--- config.mk ---
export PLATFORM = asap7
export DESIGN_NAME = hazard_scoreboard
export DESIGN_NICKNAME = d
export VERILOG_FILES = /design/src/rtl/hazard_scoreboard.sv
export SDC_FILE = /design/constraint.sdc
export NUM_CORES = 1
export LEC_CHECK = 0
export BUFFER_PORTS_ARGS = -buffer_cell BUFx2_ASAP7_75t_R
export CAP_MARGIN = 20
export CORE_MARGIN = 1.5
export CORE_UTILIZATION = 45
export CORNER = BC
export DETAILED_ROUTE_END_ITERATION = 8
export GPL_TIMING_DRIVEN = 1
export HOLD_SLACK_MARGIN = 12.0
export PLACE_DENSITY_LB_ADDON = 0.05
export SETUP_SLACK_MARGIN = 10.0
export SYNTH_ARGS = -nofsm -noshare
export SYNTH_HDL_FRONTEND = slang
export SYNTH_SLANG_ARGS = --single-unit
--- constraint.sdc ---
# times in ps, capacitances in fF
create_clock -name clk -period 240 [get_ports clk]
set_input_delay 24 -clock clk [delete_from_list [all_inputs] [get_ports clk]]
set_output_delay 24 -clock clk [all_outputs]
set_load 2 [all_outputs]
--- src/rtl/hazard_scoreboard.sv ---
`default_nettype none
// ============================================================================
//  Module   : hazard_scoreboard
//  Purpose  : Per-register latency countdown that stalls ID on pending sources
//  Revision : 1.0
// ============================================================================
module hazard_scoreboard #(
   parameter int NUM_REGS = 32,
   parameter int REG_AW   = 5,
   parameter int NUM_SRC  = 2,
   parameter int CNT_W    = 2,
   parameter int MAX_LAT  = 3,
   parameter int STAT_W   = 16
) (
   input  logic                      clk,
   input  logic                      rst_n,
   input  logic                      issue_valid,
   input  logic                      issue_we,
   input  logic [REG_AW-1:0]         issue_wreg,
   input  logic [CNT_W-1:0]          issue_lat,
   input  logic [NUM_SRC-1:0]        src_valid,
   input  logic [NUM_SRC*REG_AW-1:0] src_reg,
   input  logic                      flush,
   output logic                      stall,
   output logic                      pc_if_id_write,
   output logic                      bubble,
   output logic                      issue_ack,
   output logic [NUM_REGS-1:0]       busy_mask,
   output logic [STAT_W-1:0]         stall_cycles
);

   localparam logic [CNT_W-1:0] C_MAX_LAT = CNT_W'(MAX_LAT);

   logic [CNT_W-1:0]   w_cnt [NUM_REGS];
   logic [NUM_SRC-1:0] w_hit;
   logic [CNT_W-1:0]   w_lat_c;
   logic [STAT_W-1:0]  r_stat;

   assign w_lat_c = (issue_lat > C_MAX_LAT) ? C_MAX_LAT : issue_lat;

   // Register 0 is hardwired zero: never busy, never written.
   assign w_cnt[0]     = '0;
   assign busy_mask[0] = 1'b0;

   generate
      for (genvar r = 1; r < NUM_REGS; r++) begin : g_reg
         logic [CNT_W-1:0] r_cnt;
         logic [CNT_W-1:0] w_dec;
         logic             w_set;

         assign w_dec = (r_cnt != '0) ? r_cnt - CNT_W'(1) : '0;
         assign w_set = issue_ack & issue_we & (issue_wreg == REG_AW'(r))
                        & (w_lat_c != '0);

         // Taking the max keeps an older, slower producer from being shortened.
         always_ff @(posedge clk or negedge rst_n) begin
            if (!rst_n)
               r_cnt <= '0;
            else if (w_set)
               r_cnt <= (w_lat_c > w_dec) ? w_lat_c : w_dec;
            else
               r_cnt <= w_dec;
         end

         assign w_cnt[r]     = r_cnt;
         assign busy_mask[r] = (r_cnt != '0);
      end
   endgenerate

   generate
      for (genvar i = 0; i < NUM_SRC; i++) begin : g_src
         logic [REG_AW-1:0] w_sreg;
         logic              w_busy;

         assign w_sreg = src_reg[i*REG_AW +: REG_AW];

         // Decoded lookup avoids indexing past NUM_REGS for wide addresses.
         always_comb begin
            w_busy = 1'b0;
            for (int r = 0; r < NUM_REGS; r++) begin
               if (w_sreg == REG_AW'(r))
                  w_busy = busy_mask[r];
            end
         end

         assign w_hit[i] = src_valid[i] & w_busy;
      end
   endgenerate

   assign stall          = |w_hit;
   assign pc_if_id_write = ~stall;
   assign bubble         = stall | flush;
   assign issue_ack      = issue_valid & ~stall & ~flush;

   always_ff @(posedge clk or negedge rst_n) begin
      if (!rst_n)
         r_stat <= '0;
      else if (stall && (r_stat != '1))
         r_stat <= r_stat + STAT_W'(1);
   end

   assign stall_cycles = r_stat;

endmodule
`default_nettype wire
==> flow_summary.yaml, run 1 <==
run_status:
  status: "complete, but fails checks"
  violations: "setup timing"
power_and_ir_drop:
  p_int_mw: 0.7359
  p_seq_share_pct: 32.9
  vdd_drop_max_uv: 3911
  pwr-share-comb_pct: 36.3
  pwr-share-clk_pct: 30.8
  p_leak_nw: 65.77
  power.switching_mw: 0.4096
  power.total_mw: 1.145
  p_sw_share_pct: 35.76
  power_density_nw_per_um2: 11110
cts:
  cts_tree: "done"
  clk_latency_ps: 49
  path_clk_slew_ps: 19
  clock-root-buffer: "BUFx4"
  clock_sinks: 78
  cts_buffers: 9
  htree_levels: 3
  cts_max_path_buffers: 2
finish:
  area_growth_pct: 39.25
  antenna-diode-count: 0
  final_cell_count_no_fill: 962
  design_area_um2: 103.1
  final_nets: 887
  final_util_pct: 63.51
  layout-drive-gt1-share_pct: 44.70
critical_path:
  path_buf_inv: 4
  cp-start-kind: "register"
  crit_fanout: 2
  crit_family: "simple AND/OR/NAND/NOR gates"
  crit_type: "reg -> out"
  cp.arrival_ps: 268
  slowest_delay_ps: 47
  endpoint_kind: "primary output"
  cp_slowest_cell: "DFFASRHQNx1"
  critPathRequiredTime_ps: 216
  cpMostUsedCell: "BUFx6f"
  crit_chain: "NAND2x1, OR3x1, OA21x2, OA33x2, OR4x1, BUFx3, AO211x2, BUFx6f, INVx3, BUFx6f"
die:
  chipHeight_um: 15.83
  rows: 47
  fp.coreArea_um2: 162.4
  die-area_um2: 250.6
  ios: 76
  die_x_um: 15.83
  start_util_pct: 45.61
yosys:
  syn-cell-area_um2: 74.07
  synth_cells: 546
  yosysSeqAreaShare_pct: 39.92
  synth_area_leaders: "DFFASRHQNx1, OA21x2, INVx1"
  yosysMostFrequentCell: "INVx1"
  synthDistinctLibCells: 40
  netlist_top_cells_count: "INVx1, DFFASRHQNx1, NAND2x1, OR3x1, OA21x2"
  yosysWarnings: 1
  ys_ff_latch: 78
  synth_comb_area_leader: "simple AND/OR/NAND/NOR gates"
  synth_compound_area_share_pct: 22.83
  syn_area_per_cell_um2: 0.1357
  synth_largest_area_cell: "DFFASRHQNx1"
  synth_xor_xnor_area_share_pct: 3.031
  synth_top_area_share_pct: 39.92
  synth-main-ff-cell: "DFFASRHQNx1"
  synth-async-reset-ratio_pct: 100.0
  synthAdderAreaFrac_pct: 0
  synthSimpleGateAreaFrac_pct: 24.82
placed_design:
  portBuffers: 74
  place_ws_ps: -29.32
  dpl.cell_count: 908
  dpl.hpwl_um: 1618
  place.gp.congestion: 0.5996
  placed_area_um2: 95.91
timing:
  hold_slack_ps: 15.49
  rsz0062_at_grt: "yes"
  min_period_ps: 291.8
  hold_violations: 0
  fmax_ghz: 3.427
  finalCritPeriodShare_pct: 121.6
  worst_pin_slew_ps: 92.39
  finalSetupViolations: 82
  finalClockSkew_ps: 3.658
  tns_ps: -3146
  relSlewSlack_pct: 71.13
  maxSlewViolCount: 0
  setup_ws_ps: -51.80
drt:
  vias_per_cell: 6.920
  dr_wl_m3_um: 1010
  wl_m4_um: 215
  vias: 6657
  drt_iter0_drc: 127
  ant_nets: 0
  firstDrtPassIters: 4
  route.detailed.drc: 0
  wire_per_inst_um: 2.204
  drt_wl_total_um: 2120
  drt-m2-wl_um: 830
run:
  cap_violations: 0
global_route:
  grt_pass1_wl_um: 3239
  track_usage_pct: 10.35
  grt_pass1_vias: 6109
  grt_max_degree: 32
  overflow: 0
min_path:
  hp-class: "in -> reg"
power groups by stage:
| stage | Clock, mW | Sequential [mW] | Combinational [mW] |
|---|---|---|---|
| 2_1_floorplan | 0 | 0.399 | 0.219 |
| 4_1_cts | 0.355 | 0.377 | 0.403 |
| 3_5_place_dp | 0 | 0.388 | 0.364 |
| 6_report | 0.353 | 0.376 | 0.416 |
| 5_1_grt | 0.370 | 0.379 | 0.433 |
| 3_3_place_gp | 0 | 0.387 | 0.362 |
layout by cell type, fill, tap and decap left out, types with 15 or more instances in the layout:
master,count
BUFx3,142
OAI21x1,28
AND3x1,27
INVx1,84
BUFx6f,27
OR3x1,41
AO32x1,27
BUFx2,81
OA21x2,38
TIEHIx1,78
NAND2x1,42
AO21x1,15
DFFASRHQNx1,78
AND2x2,31
worst paths after layout:
check / start / to / cells after the start / slack, ps
min in group asynchronous: rst_n / stall_cycles[13]$_DFFE_PN0P_ / 5 / 24
worst min-delay path: issue_we / g_reg[6].r_cnt[1]$_DFF_PN0_ / 4 / 15
max in group asynchronous: rst_n / g_reg[6].r_cnt[1]$_DFF_PN0_ / 5 / 174
worst min register to register: g_reg[23].r_cnt[0]$_DFF_PN0_ / g_reg[23].r_cnt[1]$_DFF_PN0_ / 2 / 47
worst max-delay path: g_reg[5].r_cnt[0]$_DFF_PN0_ / issue_ack / 10 / -52
worst max register to register: g_reg[5].r_cnt[0]$_DFF_PN0_ / g_reg[12].r_cnt[0]$_DFF_PN0_ / 12 / -51
sequential cells by signal, summed over array words and instances (netlist names):
signal and flops:
g.r_cnt 62, stall_cycles 16
what timing repair did:
action,in CTS,in global routing
endpoints found under the setup margin,81,82
pin swaps,14,51
gates resized for setup,33,17
hold buffers,8,2
setup buffers,18,8
hold endpoints to repair,32,2
gates cloned,4,1
tightest hold or removal path: stages:
cell     delay [ps]
BUFx2            13
NAND2x1          12
OR5x1            20
OAI22x1           7
layout make-up:
cell class,instances,area [um2]
timing repair buffer,253,23.09
sequential,78,29.57
clock buffer,13,1.575
tie,79,3.455
multi-input combinational,354,38.45
tap,94,2.741
fill,924,59.27
inverter,88,3.966
clock inverter,3,0.2916
routing by layer:
| metal | track usage [%] | vias up | part of all wire (%) |
|---|---|---|---|
| M7 | 0 | - | 0 |
| M6 | 0 | 0 | 0 |
| M5 | 2.545 | 0 | 3.0 |
| M4 | 2.709 | 64 | 10 |
| M3 | 20.46 | 491 | 48 |
| M2 | 24.72 | 3643 | 39 |
| M1 | - | 2459 | - |
cell families (layout without fill, tap and decap cells):
logic type	count (synthesis)	after routing
buf+inv	114	357
simple gates	193	195
flops	78	78
xor+xnor	14	14
other cells	2	79
compound gates	145	145
No activity file was read; power rests on OpenSTA's default activity.
==> inputs of run 2 (changes only) <==
TNS_END_PERCENT = 30   (was not set)
==> run 2 against run 1 <==
The flow still finishes with violations (setup timing); worst hold slack gained 0.72 ps; setup slack gained 1.6 ps; first-iteration DRC count grew 7.1%; cell count shrank 0.42%; fmax grew 0.57%; clock power grew 7.1%; clock-buffer cell count is the same; wire length shrank 0.57%; sequential power is essentially flat; critical endpoint unchanged; largest cell class unchanged; largest power group unchanged; highest routed layer unchanged.
==> flow_summary.yaml, run 2 (synthesized netlist as in run 1, its figures left out) <==
min_path:
  hp-class: "in -> reg"
critical_path:
  critPathRequiredTime_ps: 216
  crit_chain: "NAND2x1, AND2x2, OR3x1, OA211x2, OR4x1, BUFx3, AO211x2, BUFx12f, INVx1, BUFx3"
  crit_fanout: 2
  crit_type: "reg -> out"
  cp-start-kind: "register"
  endpoint_kind: "primary output"
  crit_family: "simple AND/OR/NAND/NOR gates"
  cp_slowest_cell: "DFFASRHQNx1"
  cp.arrival_ps: 266
  path_buf_inv: 4
  slowest_delay_ps: 47
  cpMostUsedCell: "BUFx3"
placed_design:
  dpl.hpwl_um: 1547
  dpl.cell_count: 909
  place_ws_ps: -31.82
  portBuffers: 74
  place.gp.congestion: 0.5750
drt:
  firstDrtPassIters: 4
  drt_iter0_drc: 136
  drt_wl_total_um: 2108
  vias_per_cell: 6.933
  ant_nets: 0
  wire_per_inst_um: 2.200
  vias: 6642
  route.detailed.drc: 0
die:
  die_x_um: 15.83
  rows: 47
  die-area_um2: 250.6
  start_util_pct: 45.61
  fp.coreArea_um2: 162.4
  ios: 76
  chipHeight_um: 15.83
cts:
  htree_levels: 3
  clock_sinks: 78
  cts_tree: "done"
  path_clk_slew_ps: 19
  clock-root-buffer: "BUFx4"
  cts_max_path_buffers: 2
  clk_latency_ps: 49
  cts_buffers: 9
power_and_ir_drop:
  p_leak_nw: 65.09
  power_density_nw_per_um2: 11290
  vdd_drop_max_uv: 3339
timing:
  maxSlewViolCount: 0
  worst_pin_slew_ps: 109.6
  rsz0062_at_grt: "yes"
  hold_slack_ps: 16.21
  setup_ws_ps: -50.15
  min_period_ps: 290.2
  relSlewSlack_pct: 65.76
  finalClockSkew_ps: 3.831
  hold_violations: 0
  fmax_ghz: 3.446
  finalCritPeriodShare_pct: 120.9
  finalSetupViolations: 81
run:
  cap_violations: 0
run_status:
  status: "complete, but fails checks"
  violations: "setup timing"
finish:
  final_cell_mix: "BUFx3, INVx1, BUFx2, DFFASRHQNx1, TIEHIx1"
  layout-drive-gt1-share_pct: 44.21
  final_cell_count_no_fill: 958
  area_growth_pct: 37.76
  fill_cells: 895
  multi_input_area_um2: 38.27
  largest_reg_flops: 62
  final_nets: 883
  seq_area_um2: 29.57
  mostFrequentLayoutCell: "BUFx3"
  regMostFlops: "g.r_cnt"
  antenna-diode-count: 0
  final_util_pct: 62.82
global_route:
  grt_max_degree: 32
  grt_pass1_wl_um: 3147
  grt_pass1_vias: 5904
  track_usage_pct: 10.15
  overflow: 0
-- run 2: cell types whose count changed in the layout (fill, tap and decap cells not counted), sizes merged --
cell | previous run | this run
BUF | 266 | 262
-- run 2: stage by stage --
stage          power, mW  setup TNS (ps)  cell area (um2)
6_report           1.152           -2679            102.0
5_1_grt            1.189           -3288            102.0
4_1_cts            1.144           -2842            100.8
3_5_place_dp      0.7531           -1770            95.70
3_3_place_gp      0.7506           -1681            95.70
2_1_floorplan     0.6151          -826.6            77.61
-- run 2: path summary, 6_finish.rpt --
check | cells after the start | slack, ps | start | endpoint
hold reg to reg | 2 | 47 | g_reg[7].r_cnt[0]$_DFF_PN0_ | g_reg[7].r_cnt[1]$_DFF_PN0_
setup / recovery | 10 | -50 | g_reg[14].r_cnt[1]$_DFF_PN0_ | issue_ack
min in group asynchronous | 5 | 25 | rst_n | g_reg[19].r_cnt[0]$_DFF_PN0_
setup reg to reg | 13 | -47 | g_reg[22].r_cnt[1]$_DFF_PN0_ | stall_cycles[11]$_DFFE_PN0P_
hold / removal | 3 | 16 | issue_wreg[4] | g_reg[11].r_cnt[0]$_DFF_PN0_
max in group asynchronous | 5 | 167 | rst_n | g_reg[16].r_cnt[1]$_DFF_PN0_
-- run 2: layout make-up --
class	instances	area share, %
Multi-Input combinational cell	354	37.51
Tie cell	79	3.387
Sequential cell	78	28.98
Inverter	88	3.858
Clock buffer	13	1.700
Clock inverter	3	0.2572
Timing Repair Buffer	249	21.62
Tap cell	94	2.686
-- run 2: per-layer routing --
layer  routed length [um]  track usage (%)  up-vias
M7                      0                0        -
M6                      0                0        0
M5                     77            2.939        0
M4                    195            1.663       78
M3                   1058            21.20      468
M2                    776            23.42     3645
M1                      -                -     2451
-- run 2: worst reg2reg max path, delay by kind of cell (launching register included) --
family                 cells  stage delay [ps]
AND/OR/NAND/NOR            5              102
XOR/XNOR                   1               21
AO/OA/AOI/OAI              2               37
flip-flops                 1               48
buffers and inverters      5               66
-- run 2: timing repair --
item | 4_1_cts | 5_1_grt
resized for setup | 15 | 8
setup buffers | 13 | 9
hold buffers | 8 | 0
setup endpoints to repair | 78 | 82
pin swaps | 23 | 15
gates cloned | 3 | 1
endpoints found under the hold margin | 36 | 0
-- run 2: where the power goes --
part	switching, mW	internal (mW)	leakage, nW
clock	0.187	0.191	1.64
sequential	0.0248	0.352	8.02
combinational	0.195	0.203	55.4
total	0.406	0.746	65.1
==> inputs of run 3 (changes only) <==
clock period = 300 ps   (was 240 ps; I/O delays follow)
==> run 3 against run 2 <==
The run now ends clean; clock power fell by 26%; sequential share of layout area increased by 3.7 points; die area unchanged; register-to-register slack gained 64 ps; clock-buffer cell count down 1; critical path type unchanged; critical endpoint unchanged.
==> flow_summary.yaml, run 3 (synthesized netlist as in run 1, its figures left out) <==
finish:
  final_cell_count_no_fill: 840
  final_nets: 765
  final_cell_mix: "INVx1, DFFASRHQNx1, TIEHIx1, BUFx2, BUFx3"
  mostFrequentLayoutCell: "INVx1"
  layout-drive-gt1-share_pct: 35.39
  antenna-diode-count: 0
  final_util_pct: 55.67
  largest_reg_flops: 62
  design_area_um2: 90.41
  area_growth_pct: 22.07
  regMostFlops: "g.r_cnt"
drt:
  wire_per_inst_um: 2.413
  drt_wl_total_um: 2027
  firstDrtPassIters: 4
  route.detailed.drc: 0
  vias_per_cell: 7.374
  ant_nets: 0
  vias: 6194
  drt_iter0_drc: 180
placed_design:
  portBuffers: 74
  dpl.cell_count: 783
  placed_area_um2: 84.51
  dpl.hpwl_um: 1491
  place_ws_ps: 5.208
  place.gp.congestion: 0.6181
critical_path:
  crit_type: "reg -> out"
  worstSetupEndpoint: "issue_ack"
  startpoint: "g_reg[8].r_cnt[0]$_DFF_PN0_"
  endpoint_kind: "primary output"
  regToRegStartpoint: "g_reg[8].r_cnt[0]$_DFF_PN0_"
  cp-start-kind: "register"
  r2r-end: "g_reg[4].r_cnt[0]$_DFF_PN0_"
  r2r.worst_path.cells: 10
  cp.arrival_ps: 262
  critPathRequiredTime_ps: 270
  reg2reg_slack_ps: 17
  crit_fanout: 4
cts:
  clock_sinks: 78
  cts_max_path_buffers: 2
  cts_tree: "done"
  cts_buffers: 9
  path_clk_slew_ps: 19
  htree_levels: 3
  clock-root-buffer: "BUFx4"
  clk_latency_ps: 48
global_route:
  grt_pass1_vias: 5485
  overflow: 0
  track_usage_pct: 9.716
  grt_max_degree: 44
  grt_pass1_wl_um: 3017
timing:
  min_period_ps: 292.0
  rsz0062_at_grt: "yes"
  relSlewSlack_pct: 58.47
  worst_pin_slew_ps: 132.9
  finalClockSkew_ps: 3.209
  setup_ws_ps: 8.012
  hold_violations: 0
  maxSlewViolCount: 0
  hold_slack_ps: 19.74
  fmax_ghz: 3.425
  tns_ps: 0
  finalSetupViolations: 0
  finalCritPeriodShare_pct: 97.33
power_and_ir_drop:
  vdd_drop_max_uv: 3977
  power_density_nw_per_um2: 9289
  power.total_mw: 0.8398
  p_leak_nw: 50.61
min_path:
  hp-class: "in -> async"
run:
  cap_violations: 0
run_status:
  status: "complete, no violations"
die:
  rows: 47
  fp.coreArea_um2: 162.4
  die_x_um: 15.83
  ios: 76
  start_util_pct: 45.61
  die-area_um2: 250.6
  chipHeight_um: 15.83
[run 3: repair_timing]
action / in CTS / in global routing
gates cloned: 1 / 1
hold buffers: 5 / 1
gates resized for setup: 6 / 5
setup buffers: 21 / 12
setup endpoints to repair: 5 / 15
hold endpoints to repair: 41 / 1
pin swaps: 10 / 5
[run 3: worst max-delay path, cell delays in order (launching register included)]
cell and delay (ps):
DFFASRHQNx1 57, AOI21x1 12, AO21x1 18, AND3x1 13
OR3x1 21, OR4x1 34, AO211x2 23, BUFx12f 14
INVx1 5, BUFx2 14
[run 3: area by class of cell]
type	instances	area, um2
multi-input cells	353	37.89
flip-flops and latches	78	29.57
inverters	88	3.951
fillers	906	72.00
repair buffers	132	10.96
well taps	94	2.741
tie cells	79	3.455
clock inverters	4	0.3353
clock buffers	12	1.502
[run 3: worst min path at each step]
stage,from,endpoint,slack [ps],cells after the start
finish,rst_n,stall_cycles[1]$_DFFE_PN0P_,20,3
global route,issue_wreg[0],g_reg[17].r_cnt[0]$_DFF_PN0_,19,4
detailed placement,g_reg[7].r_cnt[0]$_DFF_PN0_,g_reg[7].r_cnt[1]$_DFF_PN0_,40,1
global placement,g_reg[7].r_cnt[0]$_DFF_PN0_,g_reg[7].r_cnt[1]$_DFF_PN0_,39,1
CTS,rst_n,stall_cycles[1]$_DFFE_PN0P_,13,2
floorplan,rst_n,g_reg[10].r_cnt[0]$_DFF_PN0_,13,0
[run 3: layer usage]
layer | track usage (%) | routed length, um | up-vias
M6 | 0 | 0 | 0
M3 | 18.89 | 973 | 430
M5 | 2.922 | 74 | 0
M7 | 0 | 0 | -
M2 | 23.10 | 776 | 3486
M4 | 2.535 | 203 | 64
M1 | - | - | 2214
[run 3: power by group]
group	internal (mW)	switching, mW
logic	0.117	0.129
registers	0.282	0.0348
clock network	0.132	0.146
total	0.531	0.309
